## src/rtl/ifetch_queue_pkg.sv

```systemverilog
// ifetch_queue_pkg: RV32I fetch-stage types shared by ifetch_queue and ifq_fifo.
// Word, opcode, FIFO entry and fetch FSM state definitions.
package ifetch_queue_pkg;

  typedef logic [31:0] rv32i_word;

  typedef enum logic [6:0] {
    op_lui   = 7'b0110111,
    op_auipc = 7'b0010111,
    op_jal   = 7'b1101111,
    op_jalr  = 7'b1100111,
    op_br    = 7'b1100011,
    op_load  = 7'b0000011,
    op_store = 7'b0100011,
    op_imm   = 7'b0010011,
    op_reg   = 7'b0110011,
    op_csr   = 7'b1110011
  } rv32i_opcode;

  typedef struct packed {
    rv32i_word pc;
    rv32i_word instr;
  } ifq_entry_t;

  typedef enum logic [1:0] {
    IDLE,
    BUSY,
    DROP
  } ifq_state_t;

  localparam rv32i_word IFQ_RESET_PC = 32'h0000_0060;

  function automatic rv32i_word word_align(rv32i_word a);
    return {a[31:2], 2'b00};
  endfunction

endpackage

```

## src/rtl/ifq_fifo.sv

```systemverilog
// ifq_fifo: small {pc, instr} FIFO for the fetch stage.
// clear has priority over push and pop in the same cycle.
module ifq_fifo
  import ifetch_queue_pkg::*;
#(
  parameter int DEPTH = 4
) (
  input  logic                   clk,
  input  logic                   rst,
  input  logic                   clear,
  input  logic                   push,
  input  ifq_entry_t             din,
  input  logic                   pop,
  output logic [$clog2(DEPTH):0] count,
  output ifq_entry_t             head
);

  localparam int AW = $clog2(DEPTH);
  localparam int CW = AW + 1;

  ifq_entry_t    mem [DEPTH];
  logic [AW-1:0] wptr;
  logic [AW-1:0] rptr;
  logic          do_pop;

  assign do_pop = pop && (count != '0);
  assign head   = mem[rptr];

  always_ff @(posedge clk) begin
    if (push && !clear && !rst) begin
      mem[wptr] <= din;
    end
  end

  always_ff @(posedge clk) begin
    if (rst || clear) begin
      wptr  <= '0;
      rptr  <= '0;
      count <= '0;
    end else begin
      if (push) begin
        wptr <= wptr + 1'b1;
      end
      if (do_pop) begin
        rptr <= rptr + 1'b1;
      end
      count <= count + CW'(push) - CW'(do_pop);
    end
  end

endmodule

```

## src/rtl/ifetch_queue.sv

```systemverilog
// ifetch_queue: RV32I fetch stage, single-outstanding I-cache reads into a FIFO.
// Optional IFQ_PERF_EN adds fetch/flush/stall performance counters.
module ifetch_queue
  import ifetch_queue_pkg::*;
#(
  parameter rv32i_word RESET_PC = IFQ_RESET_PC,
  parameter int        DEPTH    = 4
) (
  input  logic        clk,
  input  logic        rst,
  output logic        inst_read,
  output logic [31:0] inst_addr,
  input  logic        inst_resp,
  input  logic [31:0] inst_rdata,
  input  logic        redirect_valid,
  input  logic [31:0] redirect_pc,
  output logic        if_valid,
  input  logic        dec_ready,
  output logic [31:0] if_pc,
  output logic [31:0] if_instr,
  output logic [6:0]  if_opcode,
  output logic [2:0]  if_funct3,
  output logic [6:0]  if_funct7
`ifdef IFQ_PERF_EN
  ,
  output logic [31:0] perf_fetch_cnt,
  output logic [31:0] perf_flush_cnt,
  output logic [31:0] perf_stall_cnt
`endif
);

  localparam int CW = $clog2(DEPTH) + 1;

  ifq_state_t    state;
  ifq_state_t    state_n;
  rv32i_word     fetch_pc;
  rv32i_word     fetch_pc_n;
  rv32i_word     req_addr;
  rv32i_word     req_addr_n;
  logic [CW-1:0] count;
  logic [CW:0]   occ;
  ifq_entry_t    din;
  ifq_entry_t    head;
  logic          push;
  logic          pop;
  logic          space;

  assign pop  = if_valid && dec_ready;
  assign push = (state == BUSY) && inst_resp && !redirect_valid;

  // occupancy after this cycle's push/pop; a request is only issued into a free slot
  assign occ   = {1'b0, count} + (CW+1)'(push) - (CW+1)'(pop);
  assign space = occ < (CW+1)'(DEPTH);

  assign din = '{pc: req_addr, instr: inst_rdata};

  ifq_fifo #(
    .DEPTH (DEPTH)
  ) u_fifo (
    .clk   (clk),
    .rst   (rst),
    .clear (redirect_valid),
    .push  (push),
    .din   (din),
    .pop   (pop),
    .count (count),
    .head  (head)
  );

  always_comb begin
    state_n    = state;
    fetch_pc_n = fetch_pc;
    req_addr_n = req_addr;
    unique case (state)
      IDLE: begin
        if (space && !redirect_valid) begin
          req_addr_n = fetch_pc;
          state_n    = BUSY;
        end
      end
      BUSY: begin
        if (inst_resp) begin
          if (!redirect_valid) begin
            fetch_pc_n = fetch_pc + 32'd4;
            if (space) begin
              req_addr_n = fetch_pc + 32'd4;
            end else begin
              state_n = IDLE;
            end
          end else begin
            state_n = IDLE;
          end
        end else if (redirect_valid) begin
          state_n = DROP;
        end
      end
      DROP: begin
        if (inst_resp) begin
          state_n = IDLE;
        end
      end
      default: state_n = IDLE;
    endcase
    if (redirect_valid) begin
      fetch_pc_n = word_align(redirect_pc);
    end
  end

  always_ff @(posedge clk) begin
    if (rst) begin
      state    <= IDLE;
      fetch_pc <= RESET_PC;
      req_addr <= '0;
    end else begin
      state    <= state_n;
      fetch_pc <= fetch_pc_n;
      req_addr <= req_addr_n;
    end
  end

  assign inst_read = (state != IDLE);
  assign inst_addr = req_addr;

  assign if_valid  = (count != '0);
  assign if_pc     = if_valid ? head.pc : '0;
  assign if_instr  = if_valid ? head.instr : '0;
  assign if_opcode = if_instr[6:0];
  assign if_funct3 = if_instr[14:12];
  assign if_funct7 = if_instr[31:25];

`ifdef IFQ_PERF_EN
  always_ff @(posedge clk) begin
    if (rst) begin
      perf_fetch_cnt <= '0;
      perf_flush_cnt <= '0;
      perf_stall_cnt <= '0;
    end else begin
      perf_fetch_cnt <= perf_fetch_cnt + 32'(push);
      perf_flush_cnt <= perf_flush_cnt + 32'(redirect_valid);
      perf_stall_cnt <= perf_stall_cnt + 32'(if_valid && !dec_ready);
    end
  end
`endif

endmodule

```

## config.mk

```make
export PLATFORM = asap7
export DESIGN_NAME = ifetch_queue
export DESIGN_NICKNAME = d
export VERILOG_FILES = /design/src/rtl/ifetch_queue_pkg.sv /design/src/rtl/ifq_fifo.sv /design/src/rtl/ifetch_queue.sv
export SDC_FILE = /design/constraint.sdc
export NUM_CORES = 1
export LEC_CHECK = 0
export BUFFER_PORTS_ARGS = -buffer_cell BUFx2_ASAP7_75t_R
export CELL_PAD_IN_SITES_DETAIL_PLACEMENT = 0
export CELL_PAD_IN_SITES_GLOBAL_PLACEMENT = 2
export CORE_MARGIN = 1
export CORE_UTILIZATION = 39
export CORNER = TC
export DETAILED_ROUTE_END_ITERATION = 10
export PLACE_DENSITY = 0.93
export SLEW_MARGIN = 20
export SYNTH_ARGS = -nofsm -noshare
export SYNTH_HDL_FRONTEND = slang
export SYNTH_SLANG_ARGS = --single-unit
```

## constraint.sdc

```tcl
# times in ps, capacitances in fF
create_clock -name clk -period 460 [get_ports clk]
set_input_delay 23 -clock clk [delete_from_list [all_inputs] [get_ports clk]]
set_output_delay 23 -clock clk [all_outputs]
set_load 5 [all_outputs]
```

==> results of run 1 <==
==> flip-flops by register name (all words and copies together), names as in the netlist, named ones only <==
register,count
fetch_pc,30
inst_addr,30
state,2
u_fifo.count,3
u_fifo.mem,248
u_fifo.rptr,2
u_fifo.wptr,2
==> worst min-delay path by stage <==
stage	start	to	slack, ps	cells past startpoint
2_1_floorplan	redirect_pc[25]	fetch_pc[25]	30	2
3_3_place_gp	redirect_pc[25]	fetch_pc[25]	49	3
3_5_place_dp	redirect_pc[25]	fetch_pc[25]	49	3
4_1_cts	redirect_pc[30]	fetch_pc[30]	0.5	4
5_1_grt	redirect_pc[12]	fetch_pc[12]	1	5
6_report	redirect_pc[8]	fetch_pc[8]	2	6
==> logic make-up after synthesis <==
group,synth area share
and+or+nand+nor,0.224
AOI/OAI and AO/OA,0.258
buffers and inverters,0.0863
DFF,0.410
xor gates and xnor gates,0.0205
adders and majority gates,0.000900
other,0.000193
==> tightest hold or removal path: stages <==
cell and delay [ps]:
BUFx2 15, BUFx2 17, BUFx2 18, NAND2x1 9
BUFx2 17, AOI21x1 9
==> synthesized netlist by cell type <==
| library cell | instances |
|---|---|
| AOI221x1 | 1 |
| AOI22x1 | 1 |
| AO22x1 | 1 |
| NOR3x1 | 6 |
| BUFx3 | 1 |
| AOI21x1 | 20 |
| BUFx2 | 159 |
| OR2x2 | 12 |
| OR4x1 | 19 |
| XNOR2x2 | 16 |
| AO221x1 | 4 |
| AND3x1 | 23 |
| BUFx6f | 1 |
| AND4x1 | 8 |
| AO31x2 | 1 |
| NAND3x1 | 2 |
| INVx1 | 177 |
| NOR2x1 | 79 |
| DFFHQNx1 | 319 |
| OA21x2 | 206 |
| XOR2x2 | 13 |
| AO32x1 | 8 |
| OR3x1 | 50 |
| OR5x1 | 14 |
| NAND2x1 | 267 |
| AND2x2 | 83 |
| OA31x2 | 4 |
| OA221x2 | 1 |
| AO21x1 | 150 |
| AOI211x1 | 1 |
| AO211x2 | 1 |
| AND5x1 | 2 |
| OAI21x1 | 15 |
| FAx1 | 1 |
| TIELOx1 | 1 |
| OA211x2 | 141 |
==> cell usage in the layout, fill, tap and decap left out, types with 23 or more instances in the layout <==
cell	n
BUFx2	383
BUFx3	26
NOR2x1	79
NAND2x1	267
OR3x1	50
OA211x2	141
OA21x2	206
AND3x1	23
AO21x1	150
INVx1	176
DFFHQNx1	317
AND2x2	83
==> per-stage QoR <==
step           total power [mW]  worst slack [ps]  instances  utilization
2_1_floorplan              1.35              55.0       1811            -
3_3_place_gp               1.41              39.3       2041        0.410
3_5_place_dp               1.41              30.9       2041        0.410
4_1_cts                    2.05              28.5       2278        0.448
5_1_grt                    2.10              13.7       2278        0.448
6_report                   2.04              24.3       2278        0.448
==> power breakdown <==
part	internal, mW	switching [mW]
clock network	0.322	0.296
registers	0.947	0.0724
logic	0.244	0.161
total	1.51	0.530
==> layer usage <==
| metal | share of wire | vias to the layer above | track usage |
|---|---|---|---|
| M3 | 0.48 | 839 | 0.185 |
| M7 | 0 | - | 0 |
| M6 | 0 | 0 | 0 |
| M5 | 0.024 | 0 | 0.0151 |
| M2 | 0.40 | 9049 | 0.209 |
| M1 | - | 6566 | - |
| M4 | 0.090 | 131 | 0.0171 |
==> area by class of cell <==
| cell class | count | area share |
|---|---|---|
| clock buffer | 26 | 0.0267 |
| timing repair buffer | 418 | 0.122 |
| clock inverter | 6 | 0.00208 |
| tap | 178 | 0.0200 |
| inverter | 177 | 0.0299 |
| multi-input combinational | 1150 | 0.440 |
| tie | 4 | 0.000674 |
| sequential | 319 | 0.359 |
==> run metrics, run 1 <==
status finished, final reports clean; max incr delay on CP 65 ps; vias in the first global route 15,400; Final min period 436 ps; library cells used by synthesis 36; core footprint 579 um^2; final setup fails 0; Levels on crit path 11; Max-cap violations 0; Worst-Skew Late Latency 91 ps; vias 16,600; CP endpoint kind flip-flop; Crit-path slowest cell DFFHQNx1; first-pass GRT wire length 7830 um; final hold violations 0; Worst-Margin Slew 235 ps; synthesized flop and latch total 319; area fraction of the dominant cell type after synthesis 0.410; R2R Setup Slk 24 ps; M2 WL 2040 um; CTS Root Cell BUFx8; Setup TNS 0 ps; Synth Instances 1,808; mapped cell area 227 um^2; post-CTS resize count 0; Overflow after GRT 0; R2R Path End inst_addr[23]; warnings from Yosys 1; TritonCTS Buffers 19; nets@finish 2,159; Detailed Place HPWL 3200 um; RSZ-0062 raised after global routing false; std cell rows 89; M4 WL post-DR 456 um; sequential element share of the synthesized area 0.410; Critical path buffers and inverters 1; most used cell, CP XNOR2x2; Avg WL per Cell 2.23 um; largest net degree at the start of global routing 73; Peak VDD IR 2.75 mV; final WL 5080 um; WHS 1.85 ps; CTS tree done; Worst Path Class, Setup flip-flop to flip-flop; H-tree depth 1; DR DRC count 0; Placed Area 237 um^2; CTS sink count 319; area occupied by registers 93.1 um^2; CTS max path bufs 3; CP delay by family, top compound AO/OA/AOI/OAI gates; multi-input logic area 114 um^2; crit path from u_fifo.count[0]; Reg2Reg Depth 11; DR iter-0 viols 369; height of the chip 26.1 um; drt pass-1 iters 4; Arrival @ worst endpoint 517 ps; worst setup path end inst_addr[23]; post-CTS setup buffer count 0; Leak Pwr 255 nW; io pins 184; area grow syn2layout 14.4%; DIE AREA 682 um^2; gpl congestion 0.557; Hold-fix buffers, CTS 205; post-route cell area 259 um^2; top post-synthesis cells by area DFFHQNx1 (41%), NAND2x1 (10%), OA21x2 (9.3%); chip width 26.1 um; layout cell share with drive strength beyond 1 0.443; worst min-delay path class primary input to flip-flop; vias per cell 7.28; Critical Path Fanout Max 14; reg2reg start u_fifo.count[0]; filler cell count in the final layout 2,874; normalized max-slew margin 0.265; All-Layer GR Usage 0.0882; n_diodes 0; Final Cycle Share 0.947; WL M3 2450 um; PwrDens 7870 nW/um^2; Starting Density 0.392; max-slew violations 0; leading area contributor after synthesis DFFHQNx1; clk slew on worst S/H paths 22 ps; crit path cell chain NAND3x1, AND3x1, AO21x1, NAND2x1, FAx1, XNOR2x2, XNOR2x2, AO211x2, BUFx6f, AOI21x1, OA221x2; Setup Skew 9.97 ps; antenna-violating nets left 0; syn avg cell area 0.125 um^2; Data required, critical path 541 ps; number of I/O port buffers 177; crit path launch type flip-flop; FMAX 2.30 GHz
(Power assumes the default switching activity.)
==> run 2: changes to the inputs <==
--- a/config.mk
+++ b/config.mk
@@ -12,8 +12,8 @@
 export CORE_UTILIZATION = 39
 export CORNER = TC
 export DETAILED_ROUTE_END_ITERATION = 10
+export GPL_TIMING_DRIVEN = 0
 export PLACE_DENSITY = 0.93
-export SLEW_MARGIN = 20
 export SYNTH_ARGS = -nofsm -noshare
 export SYNTH_HDL_FRONTEND = slang
 export SYNTH_SLANG_ARGS = --single-unit
==> constraint.sdc (replaced) <==
# times in ps, capacitances in fF
create_clock -name clk -period 460 [get_ports clk]
set_input_delay 46 -clock clk [delete_from_list [all_inputs] [get_ports clk]]
set_output_delay 46 -clock clk [all_outputs]
set_load 5 [all_outputs]
==> run 2 against run 1 <==
Wire length grew 16%. Combinational power shrank 3%. Fmax shrank 1.4%.
==> run metrics, run 2 (same netlist as run 1, synthesis figures left out) <==
CTS tree done; area occupied by registers 93.0 um^2 (about the same); most frequent cells in the layout BUFx2 (432), DFFHQNx1 (319), NAND2x1 (267); DR DRC count 0 (unchanged); final hold violations 0 (unchanged); All-Layer GR Usage 0.102 (+0.0139); Worst-Margin Slew 85.9 ps (-149 ps); RSZ-0062 raised after global routing false; Overflow after GRT 0 (unchanged); most common cell after layout, fill and taps aside BUFx2; Critical path buffers and inverters 1 (unchanged); Worst Path Class, Setup flip-flop to flip-flop; area grow syn2layout 14.7%; vias 17,200 (+3.5%); std cell rows 89 (unchanged); H-tree depth 1 (unchanged); antenna-violating nets left 0 (unchanged); height of the chip 26.1 um (unchanged); CP delay by family, top simple AND/OR/NAND/NOR gates; Setup Skew 9.09 ps (-0.878 ps); vias per cell 7.48 (+2.8%); vias in the first global route 15,600 (+1.5%); CP endpoint kind flip-flop; Peak VDD IR 2.87 mV (+4.4%); most used cell, CP XNOR2x2; Final min period 442 ps (+6.11 ps); DR iter-0 viols 364 (-1.4%); gpl congestion 0.603 (+8.3%); crit path launch type flip-flop; DIE AREA 682 um^2 (unchanged); crit path cell chain NAND3x1, AND3x1, AO21x1, NAND2x1, FAx1, XNOR2x2, XNOR2x2, AO211x2, BUFx2, OR3x1, AOI21x1; Final Cycle Share 0.960 (+0.0133); Crit-path slowest cell DFFHQNx1; Setup TNS 0 ps (unchanged); Tot Pwr 2.06 mW (+0.76%); worst min-delay path class primary input to flip-flop; TritonCTS Buffers 19 (unchanged); Placed Area 245 um^2 (+3.3%); io pins 184 (unchanged); n_diodes 0 (unchanged); status finished, final reports clean; core footprint 579 um^2 (unchanged); layout cell share with drive strength beyond 1 0.447 (+0.00326); Starting Density 0.392 (unchanged); max FFs per register 248 (unchanged); FMAX 2.26 GHz (-1.4%); filler cell count in the final layout 2,961 (+3.0%); max-slew violations 0 (unchanged); Leak Pwr 259 nW (+1.4%); largest net degree at the start of global routing 24 (-67%); Detailed Place HPWL 4180 um (+31%); Post-Place Setup Slack 4.67 ps (-26.2 ps); CTS sink count 319 (unchanged); chip width 26.1 um (unchanged); number of I/O port buffers 175 (-1.1%); Finished Layout Cells 2,294 (+0.70%); Avg WL per Cell 2.57 um (+16%); drt pass-1 iters 4 (unchanged); Critical Path Fanout Max 10 (-4); final worst slack 18.2 ps (-6.11 ps); post-route cell area 260 um^2 (+0.24%); max incr delay on CP 65 ps (about the same); Largest Register u_fifo.mem; nets@finish 2,174 (+0.69%); CTS max path bufs 3 (unchanged); final setup fails 0 (unchanged); first-pass GRT wire length 8740 um (+12%); Data required, critical path 535 ps (-6 ps); multi-input logic area 114 um^2 (unchanged); PwrDens 7910 nW/um^2 (+0.51%); Max-cap violations 0 (unchanged); clk slew on worst S/H paths 18 ps (-4 ps); final WL 5910 um (+16%); placed cells 2,164 (+6.0%); CTS Root Cell BUFx8; normalized max-slew margin 0.732 (+0.467); Arrival @ worst endpoint 517 ps (about the same); Worst-Skew Late Latency 92 ps (about the same)
run 2: cell types whose count changed in the layout (fill, tap and decap cells not counted), moves of 2 or more:
cell | before | now
BUFx3 | 26 | 3
DFFHQNx1 | 317 | 319
INVx3 | 3 | 0
BUFx2 | 383 | 432
INVx5 | 2 | 0
BUFx6f | 8 | 1
run 2: layout make-up:
type                            count  area share
Multi-Input combinational cell   1150       0.439
Tap cell                          178      0.0200
Inverter                          177      0.0298
Timing Repair Buffer              272      0.0762
Tie cell                            4    0.000673
Clock inverter                      3     0.00224
Buffer                            161      0.0456
Sequential cell                   319       0.358
Clock buffer                       30      0.0291
run 2: final timing paths:
kind	start	endpoint	slack [ps]	depth (start not counted)
worst max-delay path	u_fifo.count[0]	inst_addr[24]	18	11
worst min-delay path	redirect_pc[12]	fetch_pc[12]	6	4
worst max register to register	u_fifo.count[0]	inst_addr[24]	18	11
worst min register to register	u_fifo.mem[3][16]	u_fifo.mem[3][16]	65	2
run 2: tightest hold or removal path, cell delays in order:
cell	delay [ps]
BUFx2	15
BUFx2	18
AND3x1	15
AO21x1	17
run 2: routing by layer:
layer | routed length (um) | up-vias | track usage
M1 | - | 6597 | -
M2 | 2350 | 9336 | 0.245
M3 | 2810 | 1075 | 0.208
M4 | 590 | 156 | 0.0255
M5 | 153 | 4 | 0.0182
M6 | 4 | 0 | 0
M7 | 0 | - | 0
run 2: through the flow:
step / hold slack [ps] / util
6_report: 6.06 / 0.449
3_5_place_dp: 64.8 / 0.423
4_1_cts: 1.04 / 0.449
3_3_place_gp: 64.8 / 0.423
2_1_floorplan: 52.7 / -
5_1_grt: 0.910 / 0.449
run 2: repair_timing:
action	in CTS	in global routing
endpoints found under the setup margin	0	13
gates resized for setup	0	3
setup buffers	0	0
hold buffers	97	0
endpoints found under the hold margin	154	0
run 2: power breakdown:
group | switching (mW) | internal (mW) | leakage (nW)
sequential | 0.0706 | 0.947 | 70.7
combinational | 0.166 | 0.227 | 176
clock | 0.300 | 0.347 | 12.1
==> run 3: changes to the inputs <==
--- a/config.mk
+++ b/config.mk
@@ -5,6 +5,7 @@
 export SDC_FILE = /design/constraint.sdc
 export NUM_CORES = 1
 export LEC_CHECK = 0
+export ABC_AREA = 1
 export BUFFER_PORTS_ARGS = -buffer_cell BUFx2_ASAP7_75t_R
 export CELL_PAD_IN_SITES_DETAIL_PLACEMENT = 0
 export CELL_PAD_IN_SITES_GLOBAL_PLACEMENT = 2
@@ -16,4 +17,6 @@
 export PLACE_DENSITY = 0.93
 export SYNTH_ARGS = -nofsm -noshare
 export SYNTH_HDL_FRONTEND = slang
+export SYNTH_HIERARCHICAL = 1
+export SYNTH_MINIMUM_KEEP_SIZE = 0
 export SYNTH_SLANG_ARGS = --single-unit
==> run 3 against run 2 <==
Critical path depth down 2. Non-clock buffer count down 3. Global-route usage down 1.1 points. Utilization down 0.14 points. Clock power down 4.2%. Die area up 4.3%. First-iteration DRC count down 27%. Cell count up 3.3%.
==> run metrics, run 3 <==
Starting Density 0.392 (about the same); crit path cell chain INVx1, NOR2x1, AND2x2, INVx1, BUFx3, BUFx3, AND2x2, BUFx2, BUFx2; TritonCTS Buffers 19 (unchanged); M2 WL 2270 um (-3.1%); most instantiated cells after synthesis AO21x1 (482), DFFHQNx1 (327), NOR2x1 (246); M3 GRT Util 0.193 (-0.0151); Simple-Gate Fraction of Synth Area 0.217 (-0.00696); most common cell after layout, fill and taps aside AO21x1; Global Route M4 Usage 0.0165 (-0.00897); number of I/O port buffers 179 (+2.3%); warnings from Yosys 33 (+32); Data required, critical path 414 ps (-121 ps); max-slew violations 0 (unchanged); Worst Path Class, Setup flip-flop to primary output; Crit-path slowest cell DFFHQNx2; GR Util M2 0.219 (-0.0260); DIE AREA 711 um^2 (+4.3%); std cell rows 91 (+2.2%); Synth async-reset ratio 0 (unchanged); height of the chip 26.7 um (+2.1%); DR iter-0 viols 267 (-27%); RSZ-0062 raised after global routing false; gr busiest metal M2; status finished, final reports clean; crit path from u_fifo/count[1]; FMAX 2.28 GHz (+0.64%); placed cells 2,238 (+3.4%); chip width 26.7 um (+2.1%); Final min period 439 ps (-2.83 ps); Peak VDD IR 3.14 mV (+9.2%); antenna-violating nets left 0 (unchanged); syn avg cell area 0.127 um^2 (+1.3%); PwrDens 7980 nW/um^2 (+0.90%); WHS 3.87 ps (-2.19 ps); CTS Root Cell BUFx8; Largest Register u_fifo/mem; layout cell share with drive strength beyond 1 0.282 (-0.165); area grow syn2layout 14.2%; xor and xnor area share after synthesis 0.00946 (-0.0110); normalized max-slew margin 0.674 (-0.0575); nets@finish 2,247 (+3.4%); largest family of logic cells by synthesized area compound AO/OA/AOI/OAI gates; library cells used by synthesis 32 (-11%); final WL 5520 um (-6.5%); CTS tree done; synthesized flop and latch total 327 (+2.5%); Compound-Gate Fraction of Synth Area 0.292 (+0.0341); CTS max path bufs 3 (unchanged); DR DRC count 0 (unchanged); WL M3 2730 um (-2.9%); first-pass GRT wire length 8360 um (-4.4%); CP endpoint kind primary output; final core area utilization 0.448 (-0.00144); final setup fails 0 (unchanged); n_diodes 0 (unchanged); Critical Path Fanout Max 10 (unchanged); final hold violations 0 (unchanged); max FFs per register 256 (+3.2%); CTS sink count 327 (+2.5%); Final Cycle Share 0.954 (-0.00615); area fraction of the dominant cell type after synthesis 0.402 (-0.00829); drt pass-1 iters 3 (-1); Finished Layout Cells 2,370 (+3.3%); most frequent cells in the layout AO21x1 (482), BUFx2 (390), DFFHQNx1 (326); vias per cell 7.00 (-6.4%); H-tree depth 1 (unchanged); Setup Skew 10.2 ps (+1.13 ps); top post-synthesis cells by area DFFHQNx1 (40%), AO21x1 (18%), NOR2x1 (9.1%); ys flop type DFFHQNx1; Synth Instances 1,868 (+3.3%); mapped cell area 237 um^2 (+4.6%); reg2reg start state[1]; Max-cap violations 0 (unchanged); Overflow after GRT 0 (unchanged); clk slew on worst S/H paths 17 ps (-2 ps); core footprint 605 um^2 (+4.5%); adder-cell share of the synthesized area 0.000860 (-0.0000398); crit path launch type flip-flop; largest net degree at the start of global routing 24 (unchanged); CP delay by family, top buffers and inverters; leading area contributor after synthesis DFFHQNx1; vias in the first global route 15,600 (-0.090%); Hold Startpoint inst_rdata[7]; worst min-delay path class primary input to flip-flop; Worst-Margin Slew 104 ps (+18.4 ps); max incr delay on CP 77 ps (+13 ps); count leader, synth AO21x1; Arrival @ worst endpoint 393 ps (-124 ps); Critical path buffers and inverters 6 (+5); Detailed Place HPWL 4150 um (-0.92%); gpl congestion 0.580 (-3.9%); All-Layer GR Usage 0.0914 (-0.0107); Leak Pwr 259 nW (about the same); Worst-Skew Late Latency 90 ps (-2 ps); io pins 184 (unchanged); vias 16,600 (-3.3%); Setup TNS 0 ps (unchanged); sequential element share of the synthesized area 0.402 (-0.00829); R2R Setup Slk 25 ps (+7 ps); M4 WL post-DR 390 um (-34%); Avg WL per Cell 2.33 um (-9.5%)
-- run 3: cell count changes after synthesis, sizes merged, moves of 16 or more --
| cell | previous run | this run |
|---|---|---|
| OA21 | 206 | 41 |
| AOI21 | 20 | 70 |
| NAND2 | 267 | 190 |
| AO21 | 150 | 483 |
| INV | 177 | 98 |
| OA211 | 141 | 1 |
| NOR2 | 79 | 249 |
| OAI21 | 15 | 93 |
| OR4 | 19 | 0 |
| AND3 | 23 | 5 |
| XNOR2 | 16 | 0 |
| NAND3 | 2 | 23 |
| OR3 | 50 | 3 |
-- run 3: worst register-to-register path: cells and delay by family (launching register included) --
kind                   cells  stage delay (ps)
AOI/OAI and AO/OA          1                9
buffers and inverters      6              184
DFF                        1               78
and+or+nand+nor            5              146
-- run 3: cell families after synthesis --
kind of cell | count (synthesis)
AOI/OAI and AO/OA | 714
xor gates and xnor gates | 14
adders and majority gates | 1
buffers and inverters | 249
DFF | 327
other | 1
and+or+nand+nor | 562
-- run 3: metal layers --
layer  vias to the layer above  part of all wire
M1                        6749                 -
M2                        9021              0.41
M3                         709              0.49
M4                         116             0.071
M5                           0             0.023
M6                           0                 0
M7                           -                 0
-- run 3: path summary, 6_finish.rpt --
| kind | end | depth (start not counted) |
|---|---|---|
| setup / recovery | if_opcode[4] | 9 |
| hold / removal | u_fifo/mem[1][7] | 3 |
| setup reg to reg | u_fifo/mem[3][57] | 12 |
| hold reg to reg | u_fifo/mem[3][27] | 1 |
-- run 3: what timing repair did --
item | CTS | global route
resized for setup | 2 | 2
pin swaps | 0 | 0
setup buffers | 0 | 0
setup endpoints to repair | 10 | 10
hold buffers | 92 | 8
hold endpoints to repair | 159 | 20
-- run 3: final cells by class --
cell class,count,area [um^2]
buffer,151,14.3
clock buffer,31,7.38
clock inverter,1,0.321
fill,3097,334
inverter,98,4.40
multi-input combinational,1291,123
sequential,327,95.4
tap,182,5.31
tie,10,0.437
timing repair buffer,279,20.3
-- run 3: power breakdown --
group	internal (mW)	leakage [nW]	switching, mW
sequential	0.985	71.4	0.0611
combinational	0.258	176	0.238
clock	0.331	11.3	0.290
total	1.57	259	0.589
-- run 3: stage by stage --
step | total power, mW | setup slack [ps] | instance area, um^2
3_5_place_dp | 1.56 | 32.2 | 256
5_1_grt | 2.22 | 4.72 | 271
6_report | 2.16 | 21.0 | 271
4_1_cts | 2.17 | 2.12 | 270
3_3_place_gp | 1.55 | 34.2 | 256
2_1_floorplan | 1.48 | 77.3 | 238
